--- src/rtl/uart_rx_deserializer.sv ---
// 8N1 UART receiver: 2-flop input synchroniser, mid-bit sampling FSM,
// and a byte output held under a valid/rd_ack handshake with error pulses.
module uart_rx_deserializer #(
  parameter int CLKS_PER_BIT = 521,
  parameter int HALF_BIT     = CLKS_PER_BIT / 2
) (
  input  logic       clk,
  input  logic       reset,
  input  logic       RX,
  output logic [7:0] data,
  output logic       valid,
  input  logic       rd_ack,
  output logic       busy,
  output logic       framing_err,
  output logic       overrun
);

  typedef enum logic [2:0] {
    S_IDLE,
    S_START,
    S_DATA,
    S_STOP,
    S_BREAK
  } state_t;

  localparam logic [15:0] HALF_M1 = 16'(HALF_BIT - 1);
  localparam logic [15:0] BIT_M1  = 16'(CLKS_PER_BIT - 1);

  state_t      state, state_n;
  logic [15:0] cnt, cnt_n;
  logic [2:0]  bit_idx, bit_idx_n;
  logic [7:0]  shreg, shreg_n;
  logic [7:0]  data_n;
  logic        valid_n, ferr_n, ovr_n;
  logic        rx_meta, rx_s;

  // Synchroniser presets to the idle level so reset never looks like a start bit.
  always_ff @(posedge clk) begin
    if (reset) begin
      rx_meta <= 1'b1;
      rx_s    <= 1'b1;
    end else begin
      rx_meta <= RX;
      rx_s    <= rx_meta;
    end
  end

  // NOTE: clocked state uses non-blocking assignments only, so every flop
  // samples the pre-edge value of every other flop regardless of statement order.
  always_ff @(posedge clk) begin
    if (reset) begin
      state       <= S_IDLE;
      cnt         <= '0;
      bit_idx     <= '0;
      shreg       <= '0;
      data        <= '0;
      valid       <= 1'b0;
      framing_err <= 1'b0;
      overrun     <= 1'b0;
    end else begin
      state       <= state_n;
      cnt         <= cnt_n;
      bit_idx     <= bit_idx_n;
      shreg       <= shreg_n;
      data        <= data_n;
      valid       <= valid_n;
      framing_err <= ferr_n;
      overrun     <= ovr_n;
    end
  end

  // NOTE: every signal driven here gets a default before the case statement,
  // otherwise paths that do not assign it would infer a latch.
  always_comb begin
    state_n   = state;
    cnt_n     = cnt;
    bit_idx_n = bit_idx;
    shreg_n   = shreg;
    data_n    = data;
    valid_n   = valid & ~rd_ack;
    ferr_n    = 1'b0;
    ovr_n     = 1'b0;

    case (state)
      S_IDLE: begin
        cnt_n = '0;
        if (!rx_s) state_n = S_START;
      end
      S_START: begin
        if (cnt == HALF_M1) begin
          cnt_n     = '0;
          bit_idx_n = '0;
          state_n   = rx_s ? S_IDLE : S_DATA;
        end else begin
          cnt_n = cnt + 16'd1;
        end
      end
      S_DATA: begin
        if (cnt == BIT_M1) begin
          cnt_n            = '0;
          shreg_n[bit_idx] = rx_s;
          bit_idx_n        = bit_idx + 3'd1;
          if (bit_idx == 3'd7) state_n = S_STOP;
        end else begin
          cnt_n = cnt + 16'd1;
        end
      end
      S_STOP: begin
        if (cnt == BIT_M1) begin
          cnt_n = '0;
          if (rx_s) begin
            // A fresh byte beats a same-edge acknowledge of the old one.
            data_n  = shreg;
            valid_n = 1'b1;
            ovr_n   = valid & ~rd_ack;
            state_n = S_IDLE;
          end else begin
            ferr_n  = 1'b1;
            state_n = S_BREAK;
          end
        end else begin
          cnt_n = cnt + 16'd1;
        end
      end
      S_BREAK: begin
        cnt_n = '0;
        if (rx_s) state_n = S_IDLE;
      end
      default: state_n = S_IDLE;
    endcase
  end

  assign busy = (state != S_IDLE);

endmodule

--- config.mk ---
export PLATFORM = ihp-sg13g2
export DESIGN_NAME = uart_rx_deserializer
export DESIGN_NICKNAME = d
export VERILOG_FILES = /design/src/rtl/uart_rx_deserializer.sv
export SDC_FILE = /design/constraint.sdc
export NUM_CORES = 1
export LEC_CHECK = 0
export BUFFER_PORTS_ARGS = -buffer_cell sg13g2_buf_2
export CAP_MARGIN = 20
export CORE_MARGIN = 17
export CORE_UTILIZATION = 35
export CTS_CLUSTER_SIZE = 6
export DETAILED_ROUTE_END_ITERATION = 12
export GPL_TIMING_DRIVEN = 0
export SLEW_MARGIN = 20
export SYNTH_ARGS = -nofsm -noshare
export SYNTH_HDL_FRONTEND = slang
export SYNTH_SLANG_ARGS = --single-unit
--- constraint.sdc ---
create_clock -name clk -period 1.45 [get_ports clk]
set_input_delay 0.145 -clock clk [delete_from_list [all_inputs] [get_ports clk]]
set_output_delay 0.145 -clock clk [all_outputs]
set_load 0.03 [all_outputs]
==> impl_metrics.yaml, run 1 <==
timing:
  max_clock_freq_mhz: 743
  tns_ns: 0
  layout_setup_ws_ns: 0.103
  hold_viol: 0
  finalCriticalPeriod_ns: 1.35
  drv_slew: 0
  tightest_slew_ns: 0.343
  max_slew_margin_pct: 86.3
  rsz0062_at_grt: "no"
  setup_viol: 0
  clock-skew-final_ns: 0.00613
  drv_fanout: 0
  finalCritPeriodShare_pct: 92.9
cts:
  cts_root_buffer: "buf_4"
  cts_made_buffers: 9
  clock_latency_ns: 0.24
  cts.sinks: 43
  h-tree-depth: 3
  tritoncts: "done"
  clkSlewWorstSetupHoldPaths_ns: 0.04
  cts_max_path_buffers: 2
place:
  dp_hpwl_um: 4770
  dp_worst_setup_slack_ns: -0.00771
  gp_congestion: 0.451
  port_buffers: 15
power:
  p_leak_nw: 431
  finalPower_mw: 2.17
  power_density_nw_per_um2: 453
  peakVddDrop_mv: 3.66
grt:
  grt-ovfl-total: 0
  grt_usage_pct: 4.50
  grt_pass1_vias: 1767
  antenna_found_initial: 0
  grt_max_degree: 9
  grt_pass1_wl_um: 10200
synth:
  syn_area_sq_um: 4110
  seq_area_frac_synth_pct: 51.3
  synth_ff_type: "dfrbpq_1"
  yosysWarnings: 1
  ys_seq_elements: 43
  postSynthAreaPerCell_sq_um: 17.5
  synthCells: 234
  ys_types: 34
setup_path:
  cp_max_fo: 8
  r2r_slack_ns: 0.10
  path_class: "reg -> reg"
  cp.arrival_ns: 1.47
  worstPathRequired_ns: 1.57
  start_kind: "flop"
  critPathCaptureType: "flop"
die:
  die_x_um: 142
  initial_utilization_pct: 35.9
  die-area_sq_um: 20300
  fp.dieH_um: 142
  num_rows: 28
  tap_cells: 0
  io_pins: 16
  core_area_sq_um: 11400
flow_run:
  timing.max_cap.violations: 0
drt:
  wirelength_metal2_um: 3330
  via_per_inst: 5.52
  dr_wl_metal3_um: 2920
  drtIter0Drc: 90
  wirelength_um: 6370
  ant_nets: 0
  dr_total_vias: 1749
  routedWlPerCell_um: 20.1
  drc: 0
  dr.pass1.iters: 4
  wl_metal4_um: 113
min_path:
  hold_class: "in -> reg"
finish:
  nFillCells: 709
  fin_util_pct: 42.0
  nets: 318
  regArea_sq_um: 2110
  syn2layout_area_growth_pct: 16.8
  insertedDiodeCount: 0
  drive_gt1_share_pct: 12.3
  multiInputGateArea_sq_um: 1840
outcome:
  outcome: "complete, no violations"
## metrics by stage
step / area (sq um) / hold WS [ns] / instances
detailed placement: 4620 / 0.273 / 301
finish: 4800 / 0.0740 / 317
global route: 4800 / 0.0523 / 317
CTS: 4780 / 0.0623 / 315
global placement: 4550 / 0.270 / 291
floorplan: 4410 / 0.250 / 276
## cell type report
class	instances	share of cell area [%]
repair buffers	27	4.77
tie cells	43	6.51
plain buffers	12	2.72
flip-flops and latches	43	43.9
clock inverters	5	0.567
multi-input cells	174	38.4
clock buffers	9	2.72
inverters	4	0.454
## layout by cell type (no fill, tap or decap)
cell      instances
nand2_2           1
and2_2            1
buf_4            10
mux2_1           16
nor3_1            8
and3_1            2
buf_2            20
and4_1            2
nand3_1          14
nor2b_1          22
o21ai_1           9
a221oi_1          2
or3_1             1
nand2b_1          7
a21oi_1          11
or4_1             1
nor3_2            1
nor2_2            1
tiehi            43
dfrbpq_1         43
and2_1            3
buf_1            16
xnor2_1          10
nor2_1           23
nand3b_1          1
xor2_1            3
nor4_2            2
nand4_1           9
inv_1             9
and4_2            1
nor4_1            4
or2_1             6
nand2_1          13
buf_8             2
## cell usage after synthesis (2+ instances only)
cell       n  area [sq um]
xnor2_1   10           145
nor4_1     4          43.5
inv_1      4          21.8
and3_1     2          25.4
nor4_2     2          43.5
nand2_1   13          94.3
nor3_1     8          72.6
a221oi_1   2          29.0
buf_8      2          47.2
and4_1     2          29.0
a21oi_1   11          99.8
nand2b_1   7          63.5
buf_2      2          18.1
nand3_1   14           127
nand4_1    9          98.0
or2_1      6          54.4
and2_1     3          27.2
xor2_1     3          43.5
nor2_1    23           167
dfrbpq_1  43          2110
mux2_1    16           290
nor2b_1   22           200
o21ai_1    9          81.6
buf_1      7          50.8
## routing by layer
metal	track usage (%)	part of all wire, %
Metal5	0	0
Metal4	0	1.8
Metal3	7.33	46
Metal2	11.1	52
## critical path, stage by stage (launching register included)
cell	delay, ns
dfrbpq_1	0.23
nor4_2	0.15
and3_1	0.16
buf_8	0.09
and2_2	0.11
buf_8	0.07
buf_2	0.12
nand4_1	0.15
mux2_1	0.16
## kinds of logic (layout without fill, tap and decap cells)
logic type,after synthesis,after routing,share of synthesized area (%)
xor gates and xnor gates,13,13,4.60
AOI/OAI and AO/OA,22,22,5.13
DFF,43,43,51.3
muxes,16,16,7.07
other,1,43,0.177
buffers and inverters,16,57,3.71
and+or+nand+nor,123,123,28.0
## where the power goes
part | internal [mW] | total (mW) | switching (mW)
clock network | 0.238 | 0.516 | 0.277
logic | 0.0144 | 0.0534 | 0.0389
registers | 1.60 | 1.60 | 0.00222
total | 1.85 | 2.17 | 0.318
## final timing paths
| check | startpoint | to | cells past startpoint |
|---|---|---|---|
| worst min-delay path | RX | rx_meta$_SDFF_PP1_ | 2 |
| worst min register to register | rx_meta$_SDFF_PP1_ | rx_s$_SDFF_PP1_ | 1 |
| worst max-delay path | cnt[5]$_SDFFE_PP0P_ | shreg[6]$_SDFFE_PP0P_ | 8 |
| worst max register to register | cnt[5]$_SDFFE_PP0P_ | shreg[6]$_SDFFE_PP0P_ | 8 |
## timing repair
action / 4_1_cts / 5_1_grt
endpoints found under the setup margin: 4 / 10
setup buffers: 0 / 2
pin swaps: 0 / 1
hold buffers: 0 / 0
resized for setup: 2 / 1
## flip-flops by register name, indices dropped and copies added (netlist names)
register,cells
data,8
overrun,1
rx_meta,1
framing_err,1
bit_idx,3
shreg,8
state,3
valid,1
rx_s,1
cnt,16
(Power assumes the default switching activity.)
==> inputs of run 2 (changes only) <==
--- a/config.mk
+++ b/config.mk
@@ -6,13 +6,13 @@
 export NUM_CORES = 1
 export LEC_CHECK = 0
 export BUFFER_PORTS_ARGS = -buffer_cell sg13g2_buf_2
-export CAP_MARGIN = 20
+export CAP_MARGIN = 15
 export CORE_MARGIN = 17
 export CORE_UTILIZATION = 35
+export CTS_BUF_LIST = sg13g2_buf_8
 export CTS_CLUSTER_SIZE = 6
 export DETAILED_ROUTE_END_ITERATION = 12
 export GPL_TIMING_DRIVEN = 0
-export SLEW_MARGIN = 20
 export SYNTH_ARGS = -nofsm -noshare
 export SYNTH_HDL_FRONTEND = slang
 export SYNTH_SLANG_ARGS = --single-unit
==> impl_metrics.yaml, run 2 (synthesized netlist as in run 1, its figures left out) <==
finish:
  layout.cells.non_filler: 317
  insertedDiodeCount: 0
  syn2layout_area_growth_pct: 18.8
  fin_util_pct: 42.7
  regMostFlops: "cnt"
  nets: 318
  drive_gt1_share_pct: 12.3
  largest_register_ffs: 16
  reg_top3: "cnt x16, data x8, shreg x8"
  final_cell_mix: "43 x dfrbpq_1, 43 x tiehi, 23 x nor2_1, 22 x nor2b_1, 20 x buf_2"
drt:
  dr.pass1.iters: 4
  drc: 0
  routedWlPerCell_um: 19.9
  via_per_inst: 5.58
  ant_nets: 0
  dr_total_vias: 1768
  drtIter0Drc: 72
  wirelength_um: 6290
setup_path:
  critPathBufInv: 3
  path_common_cell: "buf_8"
  worstPathRequired_ns: 1.50
  cp_max_fo: 8
  critPathCaptureType: "flop"
  path_delay_family: "simple AND/OR/NAND/NOR gates"
  cp_cell_sequence: "nor4_2, and3_1, buf_8, and2_2, buf_8, buf_2, nand4_1, mux2_1"
  cp.arrival_ns: 1.40
  cp_slowest_stage_delay_ns: 0.22
  cp_slowest_cell: "dfrbpq_1"
  start_kind: "flop"
  path_class: "reg -> reg"
place:
  gp_congestion: 0.451
  dp_cells: 301
  port_buffers: 15
  dp_hpwl_um: 4770
cts:
  tritoncts: "done"
  clkSlewWorstSetupHoldPaths_ns: 0.03
  clock_latency_ns: 0.17
  cts_root_buffer: "buf_8"
  cts_max_path_buffers: 2
  cts_made_buffers: 9
  cts_hold_buf: 0
  cts.sinks: 43
  h-tree-depth: 3
flow_run:
  timing.max_cap.violations: 0
timing:
  fin_hold_ws_ns: 0.135
  max_clock_freq_mhz: 743
  drv_fanout: 0
  hold_viol: 0
  finalCriticalPeriod_ns: 1.35
  drv_slew: 0
  max_slew_margin_pct: 86.7
  rsz0062_at_grt: "no"
  clock-skew-final_ns: 0.00217
  tightest_slew_ns: 0.335
  finalCritPeriodShare_pct: 92.8
  setup_viol: 0
die:
  initial_utilization_pct: 35.9
  core_area_sq_um: 11400
  tap_cells: 0
  die-area_sq_um: 20300
  die_x_um: 142
  num_rows: 28
  io_pins: 16
  fp.dieH_um: 142
min_path:
  hold_class: "in -> reg"
grt:
  grt_pass1_wl_um: 10200
  grt-ovfl-total: 0
  grt_max_degree: 9
  grt_pass1_vias: 1771
  antenna_found_initial: 0
  grt_usage_pct: 4.52
power:
  power_density_nw_per_um2: 499
  p_leak_nw: 429
  peakVddDrop_mv: 8.90
  finalPower_mw: 2.43
outcome:
  outcome: "complete, no violations"
run 2: what timing repair did:
action,in CTS,in global routing
gates resized for setup,1,2
setup endpoints to repair,2,10
pin swaps,0,1
setup buffers,0,2
run 2: report_power, final:
group	switching (mW)	total, mW	internal, mW
combinational	0.0390	0.0535	0.0144
clock	0.304	0.770	0.466
sequential	0.00222	1.61	1.61
run 2: per-layer routing:
| metal | share of wire [%] | track usage (%) | up-vias | wire, um |
|---|---|---|---|---|
| Metal1 | - | - | 963 | - |
| Metal2 | 51 | 11.2 | 765 | 3200 |
| Metal3 | 46 | 7.36 | 38 | 2890 |
| Metal4 | 2.8 | 0 | 2 | 177 |
| Metal5 | 0.30 | 0 | - | 19 |
run 2: final cells by class:
| class | instances | area [sq um] |
|---|---|---|
| tie | 43 | 312 |
| buffer | 12 | 131 |
| multi-input combinational | 174 | 1840 |
| inverter | 4 | 21.8 |
| clock buffer | 9 | 212 |
| timing repair buffer | 27 | 229 |
| fill | 703 | 6550 |
| sequential | 43 | 2110 |
| clock inverter | 5 | 27.2 |
run 2: path summary, 6_finish.rpt:
kind                                     startpoint               endpoint  slack (ns)  cells after the start
worst max-delay path            cnt[5]$_SDFFE_PP0P_  shreg[6]$_SDFFE_PP0P_        0.10                      8
worst min-delay path                             RX     rx_meta$_SDFF_PP1_        0.14                      2
worst max register to register  cnt[5]$_SDFFE_PP0P_  shreg[6]$_SDFFE_PP0P_        0.10                      8
worst min register to register   rx_meta$_SDFF_PP1_        rx_s$_SDFF_PP1_        0.28                      1
run 2: per-stage QoR:
step / setup TNS, ns / setup slack, ns / area, sq um
after global routing: 0 / 0.00980 / 4880
after CTS: 0 / 0.00458 / 4860
after floorplan: 0 / 0.321 / 4410
after global placement: 0 / 0.199 / 4550
final: 0 / 0.105 / 4880
after detailed placement: -0.00771 / -0.00771 / 4620
==> inputs of run 3 (changes only) <==
--- a/config.mk
+++ b/config.mk
@@ -7,9 +7,8 @@
 export LEC_CHECK = 0
 export BUFFER_PORTS_ARGS = -buffer_cell sg13g2_buf_2
 export CAP_MARGIN = 15
-export CORE_MARGIN = 17
 export CORE_UTILIZATION = 35
-export CTS_BUF_LIST = sg13g2_buf_8
+export CTS_BUF_LIST = sg13g2_buf_16
 export CTS_CLUSTER_SIZE = 6
 export DETAILED_ROUTE_END_ITERATION = 12
 export GPL_TIMING_DRIVEN = 0
==> impl_metrics.yaml, run 3 (synthesized netlist as in run 1, its figures left out) <==
power:
  p_int_mw: 2.53
  finalPower_mw: 2.96
  netSwitchingPower_mw: 0.428
  pwr-share-seq_pct: 54.4
  power_density_nw_per_um2: 584
  switching_share_pct: 14.4
  peakVddDrop_mv: 5.01
  p_comb_share_pct: 1.8
  p_leak_nw: 421
  clkPwrFrac_pct: 43.8
timing:
  tns_ns: 0
  max_clock_freq_mhz: 715
  drv_slew: 0
  clock-skew-final_ns: 0.00568
  finalCritPeriodShare_pct: 96.5
  finalCriticalPeriod_ns: 1.40
  setup_viol: 0
  rsz0062_at_grt: "no"
  hold_viol: 0
  drv_fanout: 0
  tightest_slew_ns: 0.286
  max_slew_margin_pct: 88.6
drt:
  via_per_inst: 5.55
  drtIter0Drc: 120
  dr.pass1.iters: 4
  routedWlPerCell_um: 21.3
  wirelength_um: 6770
  drc: 0
  ant_nets: 0
  dr_total_vias: 1760
finish:
  regMostFlops: "cnt"
  nets: 318
  insertedDiodeCount: 0
  reg_top3: "cnt x16, data x8, shreg x8"
  syn2layout_area_growth_pct: 23.6
  largest_register_ffs: 16
  final_cell_mix: "43 x dfrbpq_1, 43 x tiehi, 23 x nor2_1, 22 x nor2b_1, 20 x buf_2"
  drive_gt1_share_pct: 12.3
  stdcell_area_sq_um: 5070
die:
  fp.dieH_um: 143
  die_x_um: 143
  tap_cells: 0
  initial_utilization_pct: 35.9
  io_pins: 16
  num_rows: 28
  die-area_sq_um: 20500
  core_area_sq_um: 11400
cts:
  cts_hold_buf: 0
  cts_root_buffer: "buf_16"
  cts_max_path_buffers: 2
  clkSlewWorstSetupHoldPaths_ns: 0.02
  h-tree-depth: 3
  clock_latency_ns: 0.16
  tritoncts: "done"
  cts.sinks: 43
  cts_made_buffers: 9
grt:
  grt_usage_pct: 4.96
  antenna_found_initial: 0
  grt_max_degree: 9
  grt_pass1_vias: 1798
  grt_pass1_wl_um: 11100
  grt-ovfl-total: 0
min_path:
  hold_class: "in -> reg"
flow_run:
  timing.max_cap.violations: 0
setup_path:
  cp.arrival_ns: 1.45
  critPathCaptureType: "flop"
  cp_max_fo: 8
  path_class: "reg -> reg"
  worstPathRequired_ns: 1.50
  start_kind: "flop"
place:
  dpl_cell_area_sq_um: 4620
  dp_hpwl_um: 5000
  gp_congestion: 0.445
  port_buffers: 15
outcome:
  outcome: "complete, no violations"
## run 3: layout make-up
cell class	instances	area, sq um
buffer	12	131
clock buffer	9	408
clock inverter	5	27.2
fill	695	6360
inverter	4	21.8
multi-input combinational	174	1840
sequential	43	2110
tie	43	312
timing repair buffer	27	229
## run 3: path summary, 6_finish.rpt
| check | from | end | slack, ns | cells after the start |
|---|---|---|---|---|
| worst max-delay path | cnt[9]$_SDFFE_PP0P_ | shreg[6]$_SDFFE_PP0P_ | 0.05 | 8 |
| worst min-delay path | RX | rx_meta$_SDFF_PP1_ | 0.14 | 2 |
| worst max register to register | cnt[9]$_SDFFE_PP0P_ | shreg[6]$_SDFFE_PP0P_ | 0.05 | 8 |
| worst min register to register | rx_meta$_SDFF_PP1_ | rx_s$_SDFF_PP1_ | 0.28 | 1 |
## run 3: power by group through the flow
stage	Sequential [mW]	Clock, mW	Combinational [mW]
global placement	1.62	0	0.0482
finish	1.61	1.30	0.0536
detailed placement	1.62	0	0.0522
global route	1.61	1.38	0.0621
CTS	1.61	1.33	0.0524
floorplan	1.62	0	0.0363
## run 3: layer usage
layer	track usage, %	part of all wire (%)	wire length, um
Metal5	0	0	0
Metal4	0.159	1.6	109
Metal3	7.79	45	3050
Metal2	12.4	53	3600
## run 3: repair_timing
action	in CTS	in global routing
setup endpoints to repair	1	9
resized for setup	1	2
pin swaps	0	1
setup buffers	0	2
## run 3: critical path, cell delays in order (launching register included)
cell and delay, ns:
dfrbpq_1 0.17, buf_2 0.07, buf_1 0.14, and4_2 0.27
and2_2 0.13, buf_8 0.07, buf_2 0.12, nand4_1 0.15
mux2_1 0.16
## run 3: per-stage QoR
step | util [%] | std cells | setup WS, ns | hold WS (ns)
2_1_floorplan | - | 276 | 0.321 | 0.250
3_3_place_gp | 39.8 | 291 | 0.197 | 0.271
3_5_place_dp | 40.4 | 301 | -0.0175 | 0.275
4_1_cts | 44.2 | 315 | 0.0182 | 0.132
5_1_grt | 44.4 | 317 | 0.00453 | 0.111
6_report | 44.4 | 317 | 0.0506 | 0.143
